<file path="src/rtl/pipeline_pkg.sv">
`default_nettype none
// ============================================================================
// Module      : pipeline_pkg
// Description : Shared fetch-stage types and constants.
// Revision    : 1.0  initial release
// ============================================================================
package pipeline_pkg;

    typedef enum logic [1:0] {
        START = 2'd0,
        FETCH = 2'd1,
        HOLD  = 2'd2,
        DRAIN = 2'd3
    } fetch_state_t;

    localparam logic [31:0] c_NOP_INST = 32'h0000_0000;

endpackage
`default_nettype wire

</file>
<file path="src/rtl/if_id_reg_en.sv">
`default_nettype none
// ============================================================================
// Module      : if_id_reg_en
// Description : IF/ID pipeline register with enable and flush-to-NOP.
// Revision    : 1.0  initial release
// ============================================================================
module if_id_reg_en
    import pipeline_pkg::*;
#(
    parameter int                     PC_WIDTH   = 11,
    parameter int                     INST_WIDTH = 32,
    parameter logic [INST_WIDTH-1:0]  NOP_INST   = INST_WIDTH'(c_NOP_INST)
) (
    input  logic                  clk,
    input  logic                  rst,
    input  logic                  i_en,
    input  logic                  i_flush,
    input  logic [PC_WIDTH-1:0]   i_pc,
    input  logic [INST_WIDTH-1:0] i_inst,
    input  logic                  i_valid,
    output logic [PC_WIDTH-1:0]   o_pc,
    output logic [INST_WIDTH-1:0] o_inst,
    output logic                  o_valid
);

    logic [PC_WIDTH-1:0]   r_pc;
    logic [INST_WIDTH-1:0] r_inst;
    logic                  r_valid;

    // Flush keeps the PC field so decode still sees where the bubble came from.
    always_ff @(posedge clk) begin
        if (rst) begin
            r_pc    <= '0;
            r_inst  <= NOP_INST;
            r_valid <= 1'b0;
        end else if (i_flush) begin
            r_inst  <= NOP_INST;
            r_valid <= 1'b0;
        end else if (i_en) begin
            r_pc    <= i_pc;
            r_inst  <= i_inst;
            r_valid <= i_valid;
        end
    end

    assign o_pc    = r_pc;
    assign o_inst  = r_inst;
    assign o_valid = r_valid;

endmodule
`default_nettype wire

</file>
<file path="src/rtl/instruction_fetch_hs.sv">
`default_nettype none
// ============================================================================
// Module      : instruction_fetch_hs
// Description : Fetch stage with req/ready imem handshake, stall skid and redirect.
// Revision    : 1.0  initial release
// ============================================================================
module instruction_fetch_hs
    import pipeline_pkg::*;
#(
    parameter int                     PC_WIDTH   = 11,
    parameter int                     INST_WIDTH = 32,
    parameter int                     PC_STEP    = 1,
    parameter logic [PC_WIDTH-1:0]    RESET_PC   = '0,
    parameter logic [INST_WIDTH-1:0]  NOP_INST   = INST_WIDTH'(c_NOP_INST)
) (
    input  logic                  clock,
    input  logic                  reset,
    input  logic [PC_WIDTH-1:0]   pc_salto,
    input  logic                  PCSrc,
    input  logic                  if_id_write,
    input  logic                  if_flush,
    output logic                  imem_req,
    output logic [PC_WIDTH-1:0]   imem_addr,
    input  logic                  imem_ready,
    input  logic [INST_WIDTH-1:0] imem_data,
    output logic [PC_WIDTH-1:0]   pc,
    output logic [INST_WIDTH-1:0] instruccion,
    output logic                  valid
);

    fetch_state_t          r_state;
    fetch_state_t          w_state_next;
    logic [PC_WIDTH-1:0]   r_pc_actual;
    logic [PC_WIDTH-1:0]   w_pc_actual_next;
    logic [PC_WIDTH-1:0]   r_drain_addr;
    logic [PC_WIDTH-1:0]   w_pc_inc;
    logic [INST_WIDTH-1:0] r_skid;
    logic [INST_WIDTH-1:0] w_ifid_inst;
    logic                  w_skid_load;
    logic                  w_drain_load;
    logic                  w_load_mem;
    logic                  w_load_skid;
    logic                  w_deliver_ok;

    assign w_pc_inc     = r_pc_actual + PC_WIDTH'(PC_STEP);
    assign w_deliver_ok = if_id_write & ~if_flush;

    always_ff @(posedge clock) begin
        if (reset) begin
            r_state      <= START;
            r_pc_actual  <= RESET_PC;
            r_drain_addr <= RESET_PC;
            r_skid       <= NOP_INST;
        end else begin
            r_state     <= w_state_next;
            r_pc_actual <= w_pc_actual_next;
            if (PCSrc) begin
                r_skid <= NOP_INST;
            end else if (w_skid_load) begin
                r_skid <= imem_data;
            end
            if (w_drain_load) begin
                r_drain_addr <= r_pc_actual;
            end
        end
    end

    always_comb begin
        w_state_next     = r_state;
        w_pc_actual_next = r_pc_actual;
        w_skid_load      = 1'b0;
        w_drain_load     = 1'b0;
        w_load_mem       = 1'b0;
        w_load_skid      = 1'b0;
        imem_req         = 1'b0;
        imem_addr        = r_pc_actual;
        case (r_state)
            START: begin
                w_state_next = FETCH;
                if (PCSrc) begin
                    w_pc_actual_next = pc_salto;
                end
            end
            FETCH: begin
                imem_req = 1'b1;
                if (PCSrc) begin
                    w_pc_actual_next = pc_salto;
                    if (imem_ready) begin
                        w_state_next = FETCH;
                    end else begin
                        w_state_next = DRAIN;
                        w_drain_load = 1'b1;
                    end
                end else if (imem_ready) begin
                    if (w_deliver_ok) begin
                        w_load_mem       = 1'b1;
                        w_pc_actual_next = w_pc_inc;
                    end else begin
                        // Stalled or flushed delivery parks in the skid buffer.
                        w_skid_load  = 1'b1;
                        w_state_next = HOLD;
                    end
                end
            end
            HOLD: begin
                if (PCSrc) begin
                    w_pc_actual_next = pc_salto;
                    w_state_next     = FETCH;
                end else if (w_deliver_ok) begin
                    w_load_skid      = 1'b1;
                    w_pc_actual_next = w_pc_inc;
                    w_state_next     = FETCH;
                end
            end
            DRAIN: begin
                // Keep the stale request alive until memory answers, then drop its data.
                imem_req  = 1'b1;
                imem_addr = r_drain_addr;
                if (PCSrc) begin
                    w_pc_actual_next = pc_salto;
                end
                if (imem_ready) begin
                    w_state_next = FETCH;
                end
            end
            default: begin
                w_state_next = START;
            end
        endcase
    end

    assign w_ifid_inst = w_load_skid ? r_skid : imem_data;

    if_id_reg_en #(
        .PC_WIDTH   (PC_WIDTH),
        .INST_WIDTH (INST_WIDTH),
        .NOP_INST   (NOP_INST)
    ) u_if_id (
        .clk     (clock),
        .rst     (reset),
        .i_en    (w_load_mem | w_load_skid),
        .i_flush (if_flush),
        .i_pc    (w_pc_inc),
        .i_inst  (w_ifid_inst),
        .i_valid (1'b1),
        .o_pc    (pc),
        .o_inst  (instruccion),
        .o_valid (valid)
    );

endmodule
`default_nettype wire

</file>
<file path="config.mk">
export PLATFORM = ihp-sg13g2
export DESIGN_NAME = instruction_fetch_hs
export DESIGN_NICKNAME = d
export VERILOG_FILES = /design/src/rtl/pipeline_pkg.sv /design/src/rtl/if_id_reg_en.sv /design/src/rtl/instruction_fetch_hs.sv
export SDC_FILE = /design/constraint.sdc
export NUM_CORES = 1
export LEC_CHECK = 0
export BUFFER_PORTS_ARGS = -buffer_cell sg13g2_buf_2
export CAP_MARGIN = 25
export CORE_UTILIZATION = 51
export DETAILED_ROUTE_END_ITERATION = 16
export HOLD_SLACK_MARGIN = 0.15
export PLACE_DENSITY = 0.78
export REMOVE_ABC_BUFFERS = 1
export SETUP_SLACK_MARGIN = 0.2
export SYNTH_ARGS = -nofsm -noshare
export SYNTH_HDL_FRONTEND = slang
export SYNTH_SLANG_ARGS = --single-unit
</file>
<file path="constraint.sdc">
create_clock -name clock -period 1 [get_ports clock]
set_input_delay 0.05 -clock clock [delete_from_list [all_inputs] [get_ports clock]]
set_output_delay 0.05 -clock clock [all_outputs]
set_load 0.01 [all_outputs]
</file>
After elaboration in Yosys (flattened, before gate mapping)
Cells that the tools add are included.

Add/subtract/negate cells: 1. Equal/unequal tests: 8. Multiplexer cells: 30. Bitwise operators: 3. Reduce and logical (&&, ||, !) cells: 8.

Operator list (count): $mux W11 (6); $pmux W11 S3 (1); $mux W32 (1); $mux W1 (14); $mux W2 (7); $add A11 B1 Y11 const B (1); $ne A3 B3 Y1 const B (3); $pmux W2 S4 (1); $reduce_or A2 Y1 (4); $eq A2 B2 Y1 const B (2); $reduce_and A2 Y1 (2); $reduce_and A4 Y1 (1); $eq A2 B1 Y1 const B (1); $logic_not A2 Y1 (1); $ne A2 B1 Y1 const B (1); $ne A2 B2 Y1 const B (1); $and A1 B1 Y1 (1); $not A1 Y1 (1); $or A1 B1 Y1 (1).

Register bits after elaboration: 100. Word-level logic and storage cells: 57.

Logic depth before layout (Yosys ltp)
Gate-level depths: netlist of the first run.

Depth after elaboration: 8. Gate-level depth with buffers: 8.

Cells and area by module
A second synthesis of the first run with hierarchy kept.

Cell total of the unflattened synthesis: 570. Area total of the unflattened synthesis: 9563.6 um2.

Modules (own cells, without submodules): instruction_fetch_hs (instances 1, cells each 377, area each 5969.2 um2, seq. area each 2743.4 um2); if_id_reg_en (instances 1, cells each 193, area each 3594.3 um2, seq. area each 2155.5 um2).

Least setup slack after synthesis of the first run
OpenSTA, ideal clock, no wires.

Path kind: flip-flop to flip-flop. Start: register r_state[0]. End: register r_pc_actual[3]. Arrival: 1003 ps. Path slack: -130 ps. Cell stages (with the launch flop): 9. Cell sequence: dfrbpq_1 -> buf_8 -> xnor2_1 -> or2_1 -> buf_8 -> buf_16 -> a21oi_2 -> or3_1 -> o21ai_1.

Longest elaborated chain between the ends: 4.

Ends and longest elaborated chain: start: declaration (line instruction_fetch_hs.sv:31) `fetch_state_t r_state;`; start signal: assignment (line instruction_fetch_hs.sv:55) `r_state <= w_state_next;`; $eq A2 B2 Y1 / $logic_not A2 Y1 (equally long branches) (line instruction_fetch_hs.sv:77) `case (r_state)`; $reduce_or A2 Y1 (no source line); $ne A2 B1 Y1 (no source line); $reduce_and A2 Y1 (no source line); end signal: assignment (line instruction_fetch_hs.sv:56) `r_pc_actual <= w_pc_actual_next;`; end: declaration (line instruction_fetch_hs.sv:33) `logic [PC_WIDTH-1:0] r_pc_actual;`.

Several ways; a longest one is shown, not always the timed one. A chain may end at the register's enable or synchronous reset.

Worst setup path in the final report of the first run
Start: register r_state[1]. End: register r_pc_actual[8].

The elaborated chain is that of the path after synthesis.

==> flow_summary.ini, run 1 <==
[floorplanning]
core.rowCount = 35
starting_density_of_the_core = 0.527
n_tap_cell = 0
dieWidth_microns = 171
num_io_pins = 105
floorplan.die.height_microns = 171
fp.coreArea_sq_um = 17900
fp.dieArea_sq_um = 29200

[yosys]
syn-instance-count = 576
postSynthRegisterBits = 100
synth-main-ff-cell = sg13g2_dfrbpq_1
synthDistinctLibCells = 32
syn-cell-area_sq_um = 9430
syn_area_per_cell_sq_um = 16.4
ys_warn_count = 1
sequential_to_total_area_share_from_yosys_stat = 0.519

[min_path]
min_delay_path_depth = 4
hold_path_end = r_state[1]
min-delay-start = PCSrc
min-delay-path-class = input pin to flip-flop

[sta]
layout_setup_ws_ns = -0.202
finalHoldWorstSlack_ns = 0.126
timing.clock.skew_ns = 0.00474
fmax_mhz = 832
max_fanout_violation_count = 1
min_period_over_period = 1.20
final_max_slew_viol_count = 0
grt_setup_unrepaired = true
hold_vio_cnt_final = 0
worst-slew-pin-transition_ns = 0.306
post-route-min-period_ns = 1.20
final_setup_vio_count = 107
slew_headroom = 0.878

[critical_path]
critical_path_class = flip-flop to flip-flop
rr_worst_depth = 8
reg2reg_slack_ns = -0.20
crit_fanout = 8
critical_path_arrival_ns = 1.42
timing.critical_path.to_type = flip-flop
critPathRequiredTime_ns = 1.22
reg2reg_from = r_state[1]
element_type_at_the_critical_path_start = flip-flop
reg2reg_to = r_pc_actual[8]

[power_and_ir_drop]
p_clk_frac = 0.262
fraction_of_power_spent_switching_nets = 0.183
p_leak_nw = 358
ir_drop_uv = 14600
total_switching_power_w = 0.00163
combinational_share_of_power = 0.115
power_per_unit_of_standard_cell_area_nw_per_um2 = 605
p_seq_frac = 0.623
p_int_w = 0.00726

[placed_design]
pre_cts_slack_ns = -0.184
place_congestion = 0.506
hpwl_microns = 15800
dpl-instance-area_sq_um = 11400
port-buffer-count = 104

[drt]
routed_wl_microns = 26400
final_antenna_net_count = 0
route.layer.metal2.wl_microns = 14900
avgRoutedWirePerCell_microns = 28.0
post-route-drc-count = 0
detailroute.via_count = 5565
number_of_design_rule_violations_left_by_the_first_detailed_router_iteration = 411
routed-wl-metal4_microns = 1780
first_pass_detailed_route_iteration_total = 5
route.detailed.vias_per_inst = 5.92
dr_wl_metal3_microns = 9720

[clock_tree]
ctsHtreeMaxLevel = 4
clock_tree.root_cell = sg13g2_buf_4
clock_tree.buffer_depth = 2
ctsHoldBuffers = 46
clock_tree_from_tritoncts = done
cts_buffers = 17
cts_sinks = 100
clkLatencyLatePin_ns = 0.34
cts.clk_slew.worst_paths_ns = 0.04

[global_route]
grt_first_pass_wirelength_microns = 36100
overflow = 0
grt_max_degree = 17
first_global_vias = 5375
grt_usage = 0.107
grt_antenna_before_repair = 0

[job]
drv_cap = 0

[outcome]
outcome = finished, violations left
violations_in_the_final_reports = fanout limit, setup timing

[layout]
number_of_antenna_repair_diodes = 0
drive_above_1_share = 0.388
fin_nets = 979
synthToLayoutAreaGrowth_pct = 55.8
final_design_area_no_fill_sq_um = 14700
final_core_utilization = 0.821
==> synthesized netlist by cell type, types with 4 or more instances <==
library cell | count | area share
sg13g2_buf_2 | 19 | 0.018
sg13g2_and2_1 | 5 | 0.0048
sg13g2_mux2_1 | 13 | 0.025
sg13g2_buf_1 | 22 | 0.017
sg13g2_buf_4 | 8 | 0.012
sg13g2_nor3_1 | 14 | 0.013
sg13g2_a221oi_1 | 32 | 0.049
sg13g2_nand2_1 | 97 | 0.075
sg13g2_nor2b_1 | 5 | 0.0048
sg13g2_nor2_1 | 18 | 0.014
sg13g2_inv_1 | 38 | 0.022
sg13g2_or2_1 | 8 | 0.0077
sg13g2_a21oi_1 | 99 | 0.095
sg13g2_dfrbpq_1 | 100 | 0.52
sg13g2_nor4_1 | 4 | 0.0046
sg13g2_nand2b_1 | 34 | 0.033
sg13g2_xnor2_1 | 10 | 0.015
sg13g2_o21ai_1 | 18 | 0.017
sg13g2_buf_8 | 8 | 0.020
sg13g2_a22oi_1 | 4 | 0.0046
==> repair_timing <==
action | CTS | global route
gates cloned | 0 | 0
endpoints found under the hold margin | 80 | 4
setup buffers | 22 | 16
gates resized for setup | 139 | 115
pin swaps | 64 | 80
setup endpoints to repair | 110 | 112
==> cell usage in the layout (no fill, tap or decap), drive strengths merged, types with 14 or more instances in the layout <==
| cell type | Yosys | final |
|---|---|---|
| o21ai | 18 | 18 |
| tiehi | 1 | 100 |
| dlygate4sd3 | 0 | 46 |
| a21oi | 100 | 100 |
| nand2 | 99 | 99 |
| buf | 58 | 265 |
| inv | 38 | 50 |
| nor2 | 19 | 19 |
| dfrbpq | 100 | 100 |
| nor3 | 14 | 14 |
| nand2b | 34 | 34 |
| a221oi | 32 | 32 |
==> power by group through the flow <==
| stage | clock network, W | registers [W] | logic (W) |
|---|---|---|---|
| CTS | 0.00232 | 0.00553 | 0.000865 |
| global route | 0.00249 | 0.00554 | 0.00109 |
| floorplan | 0 | 0.00561 | 0.000281 |
| global placement | 0 | 0.00559 | 0.000595 |
| finish | 0.00233 | 0.00554 | 0.00102 |
| detailed placement | 0 | 0.00559 | 0.000616 |
==> metrics by stage <==
stage                     total power [W]  cells  TNS (ns)
after global placement            0.00618    827     -2.58
after floorplan                   0.00589    617    -49.27
after CTS                         0.00872    924     -6.00
after detailed placement          0.00621    827     -9.14
final                             0.00889    940    -11.26
after global routing              0.00913    940    -18.49
==> area by class of cell <==
class,instances,area (sq um)
multi-input cells,379,4360
repair buffers,294,4040
clock inverters,12,65.3
tie cells,100,726
clock buffers,17,392
fillers,579,3210
inverters,38,207
flip-flops and latches,100,4910
==> state kept, by name (all words and copies together) (netlist names) <==
signal           flops
u_if_id.o_pc        11
r_skid              32
r_state              2
r_pc_actual         11
r_drain_addr        11
u_if_id.o_inst      32
u_if_id.o_valid      1
==> how the worst max path moves through the flow <==
stage / startpoint / to
finish: r_state[1] / r_pc_actual[8]
global route: r_state[1] / r_pc_actual[9]
CTS: r_state[1] / imem_addr[2]
detailed placement: r_state[1] / u_if_id.o_inst[12]
global placement: r_state[0] / u_if_id.o_inst[14]
floorplan: r_state[0] / u_if_id.o_inst[0]
==> kinds of logic after synthesis <==
logic type      after synthesis  synth area share
other cells                   1          0.000770
compound gates              157             0.172
simple gates                199             0.173
xor+xnor                     10            0.0154
mux                          13            0.0250
flops                       100             0.519
buf+inv                      96            0.0943
==> per-layer routing <==
metal	vias up	share of wire	global-route usage
Metal5	-	0	0
Metal4	0	0.068	0.00545
Metal3	272	0.37	0.145
Metal2	2634	0.56	0.296
Metal1	2659	-	-
==> worst max-delay path, cell delays in order, from the launching register on <==
cell and delay (ns):
sg13g2_dfrbpq_2 0.21, sg13g2_buf_1 0.10, sg13g2_nor2b_2 0.04, sg13g2_a21o_2 0.16, sg13g2_buf_2 0.09, sg13g2_a21oi_2 0.17, sg13g2_buf_8 0.14, sg13g2_o21ai_1 0.09
sg13g2_a21oi_2 0.08
Note: power is estimated with default switching activity, not from simulation.
==> run 2: changes to the inputs <==
- CORE_MARGIN: unset -> 24
- CORE_UTILIZATION: 51 -> 45
- PLACE_DENSITY: 0.78 -> 0.69
==> run 2 against run 1 <==
Net effect:
- the flow still finishes with violations (fanout limit, setup timing)
- count of clock-buffer cells in the layout stayed put
- utilization shrank 9.3 points
- non-clock buffer count fell by 12
- sequential cell count stayed put
- register-to-register slack improved by 0.04 ns
- maximum frequency grew 3.7%
- sequential power about the same
- final cell count shrank 1.3%
- design area unchanged
- critical path type unchanged
- critical endpoint is now u_if_id.o_inst[0]
==> flow_summary.ini, run 2 (synthesis results as in run 1) <==
[layout]
non_filler_cells_in_the_finished_layout = 928
final_core_utilization = 0.727
fin_nets = 967
drive_above_1_share = 0.372
number_of_antenna_repair_diodes = 0
final_cell_mix = sg13g2_buf_2 (129), sg13g2_tiehi (100), sg13g2_dfrbpq_1 (98), sg13g2_a21oi_2 (66), sg13g2_nand2_2 (60)
synthToLayoutAreaGrowth_pct = 55.8
mostFrequentLayoutCell = sg13g2_buf_2

[power_and_ir_drop]
combinational_share_of_power = 0.094
p_leak_nw = 485
total_switching_power_w = 0.00175
fraction_of_power_spent_switching_nets = 0.172
power_per_unit_of_standard_cell_area_nw_per_um2 = 693
ir_drop_uv = 10700
fin_total_pwr_w = 0.0102
p_int_w = 0.00843
p_seq_frac = 0.545
p_clk_frac = 0.361

[sta]
hold_vio_cnt_final = 0
timing.clock.skew_ns = 0.00600
worst-slew-pin-transition_ns = 0.257
layout_setup_ws_ns = -0.159
final_setup_vio_count = 108
final_max_slew_viol_count = 0
max_fanout_violation_count = 1
fmax_mhz = 863
min_period_over_period = 1.16
grt_setup_unrepaired = true
finalHoldWorstSlack_ns = 0.151
slew_headroom = 0.898
post-route-min-period_ns = 1.16

[critical_path]
timing.critical_path.to_type = flip-flop
critical_path_arrival_ns = 1.29
crit_fanout = 8
crit_path_max_incr_delay_ns = 0.20
path_cells = nor2b_1 > and2_2 > buf_4 > buf_8 > a21oi_1 > a221oi_1
critical_path_class = flip-flop to flip-flop
critPathRequiredTime_ns = 1.13
reg2reg_from = r_state[1]
timing.critical_path.max_delay_family = compound AO/OA/AOI/OAI gates
worstPathBufferInverterCount = 2
cp_slowest_cell = sg13g2_dfrbpq_2
worst_setup_path_startpoint = r_state[1]
element_type_at_the_critical_path_start = flip-flop

[floorplanning]
num_io_pins = 105
dieWidth_microns = 193
n_tap_cell = 0
core.rowCount = 37
starting_density_of_the_core = 0.467
fp.coreArea_sq_um = 20200
floorplan.die.height_microns = 193
fp.dieArea_sq_um = 37200

[global_route]
grt_antenna_before_repair = 0
grt_first_pass_wirelength_microns = 35000
overflow = 0
grt_usage = 0.0817
grt_max_degree = 17
first_global_vias = 5263

[min_path]
min-delay-start = PCSrc
min-delay-path-class = input pin to flip-flop

[clock_tree]
cts.clk_slew.worst_paths_ns = 0.03
ctsHtreeMaxLevel = 4
clock_tree_from_tritoncts = done
clock_tree.root_cell = sg13g2_buf_8
cts_buffers = 17
clock_tree.buffer_depth = 2
clkLatencyLatePin_ns = 0.30
cts_sinks = 100

[drt]
number_of_design_rule_violations_left_by_the_first_detailed_router_iteration = 358
detailroute.via_count = 5165
final_antenna_net_count = 0
route.detailed.vias_per_inst = 5.57
first_pass_detailed_route_iteration_total = 4
post-route-drc-count = 0
avgRoutedWirePerCell_microns = 25.8
routed_wl_microns = 23900

[placed_design]
placedCellCount = 836
port-buffer-count = 104
place_congestion = 0.516
hpwl_microns = 16600

[outcome]
outcome = finished, violations left
violations_in_the_final_reports = fanout limit, setup timing

[job]
drv_cap = 0
==> run 2: cell types whose count changed in the layout (fill, tap and decap cells not counted), sizes merged <==
cell  delta
buf     -12
==> run 2: final cells by class <==
class                      instances  area [sq um]
clock buffer                      17           749
clock inverter                    12          65.3
fill                             848          5510
inverter                          38           207
multi-input combinational        379          4290
sequential                       100          4900
tie                              100           726
timing repair buffer             282          3760
==> run 2: power by group through the flow <==
| stage | Sequential (W) | Clock (W) | Combinational (W) |
|---|---|---|---|
| 6_report | 0.00555 | 0.00368 | 0.000953 |
| 5_1_grt | 0.00555 | 0.00387 | 0.00103 |
| 4_1_cts | 0.00554 | 0.00371 | 0.000834 |
| 3_5_place_dp | 0.00559 | 0 | 0.000633 |
| 3_3_place_gp | 0.00559 | 0 | 0.000621 |
| 2_1_floorplan | 0.00561 | 0 | 0.000281 |
==> run 2: per-layer routing <==
| layer | GRT usage | wire length (microns) | vias up |
|---|---|---|---|
| Metal2 | 0.215 | 13600 | 2380 |
| Metal1 | - | - | 2628 |
| Metal3 | 0.121 | 9520 | 157 |
| Metal5 | 0 | 0 | - |
| Metal4 | 0.00121 | 839 | 0 |
==> run 2: per-stage QoR <==
| stage | cell area [sq um] | setup slack (ns) | TNS, ns |
|---|---|---|---|
| after global routing | 14700 | -0.229 | -12.53 |
| after detailed placement | 11600 | -0.132 | -4.72 |
| after global placement | 11600 | -0.0968 | -3.01 |
| after floorplan | 9470 | -0.907 | -49.27 |
| after CTS | 13900 | -0.121 | -3.73 |
| final | 14700 | -0.159 | -6.63 |
==> run 2: worst paths after layout <==
kind,endpoint,slack [ns],depth (start not counted)
setup / recovery,u_if_id.o_inst[0],-0.16,6
hold / removal,r_state[0],0.15,4
setup reg to reg,u_if_id.o_inst[0],-0.16,6
hold reg to reg,r_drain_addr[4],0.30,2
==> run 2: worst reg2reg max path, delay by kind of cell, from the launching register on <==
family,cells,stage delay [ns]
compound gates,2,0.29
simple gates,2,0.28
buf+inv,2,0.24
flops,1,0.20
==> run 2: timing repair <==
action                                 in CTS  in global routing
hold buffers                               46                  0
pin swaps                                  73                 73
setup buffers                               8                  9
resized for setup                         119                103
setup endpoints to repair                 110                111
endpoints found under the hold margin      81                  0
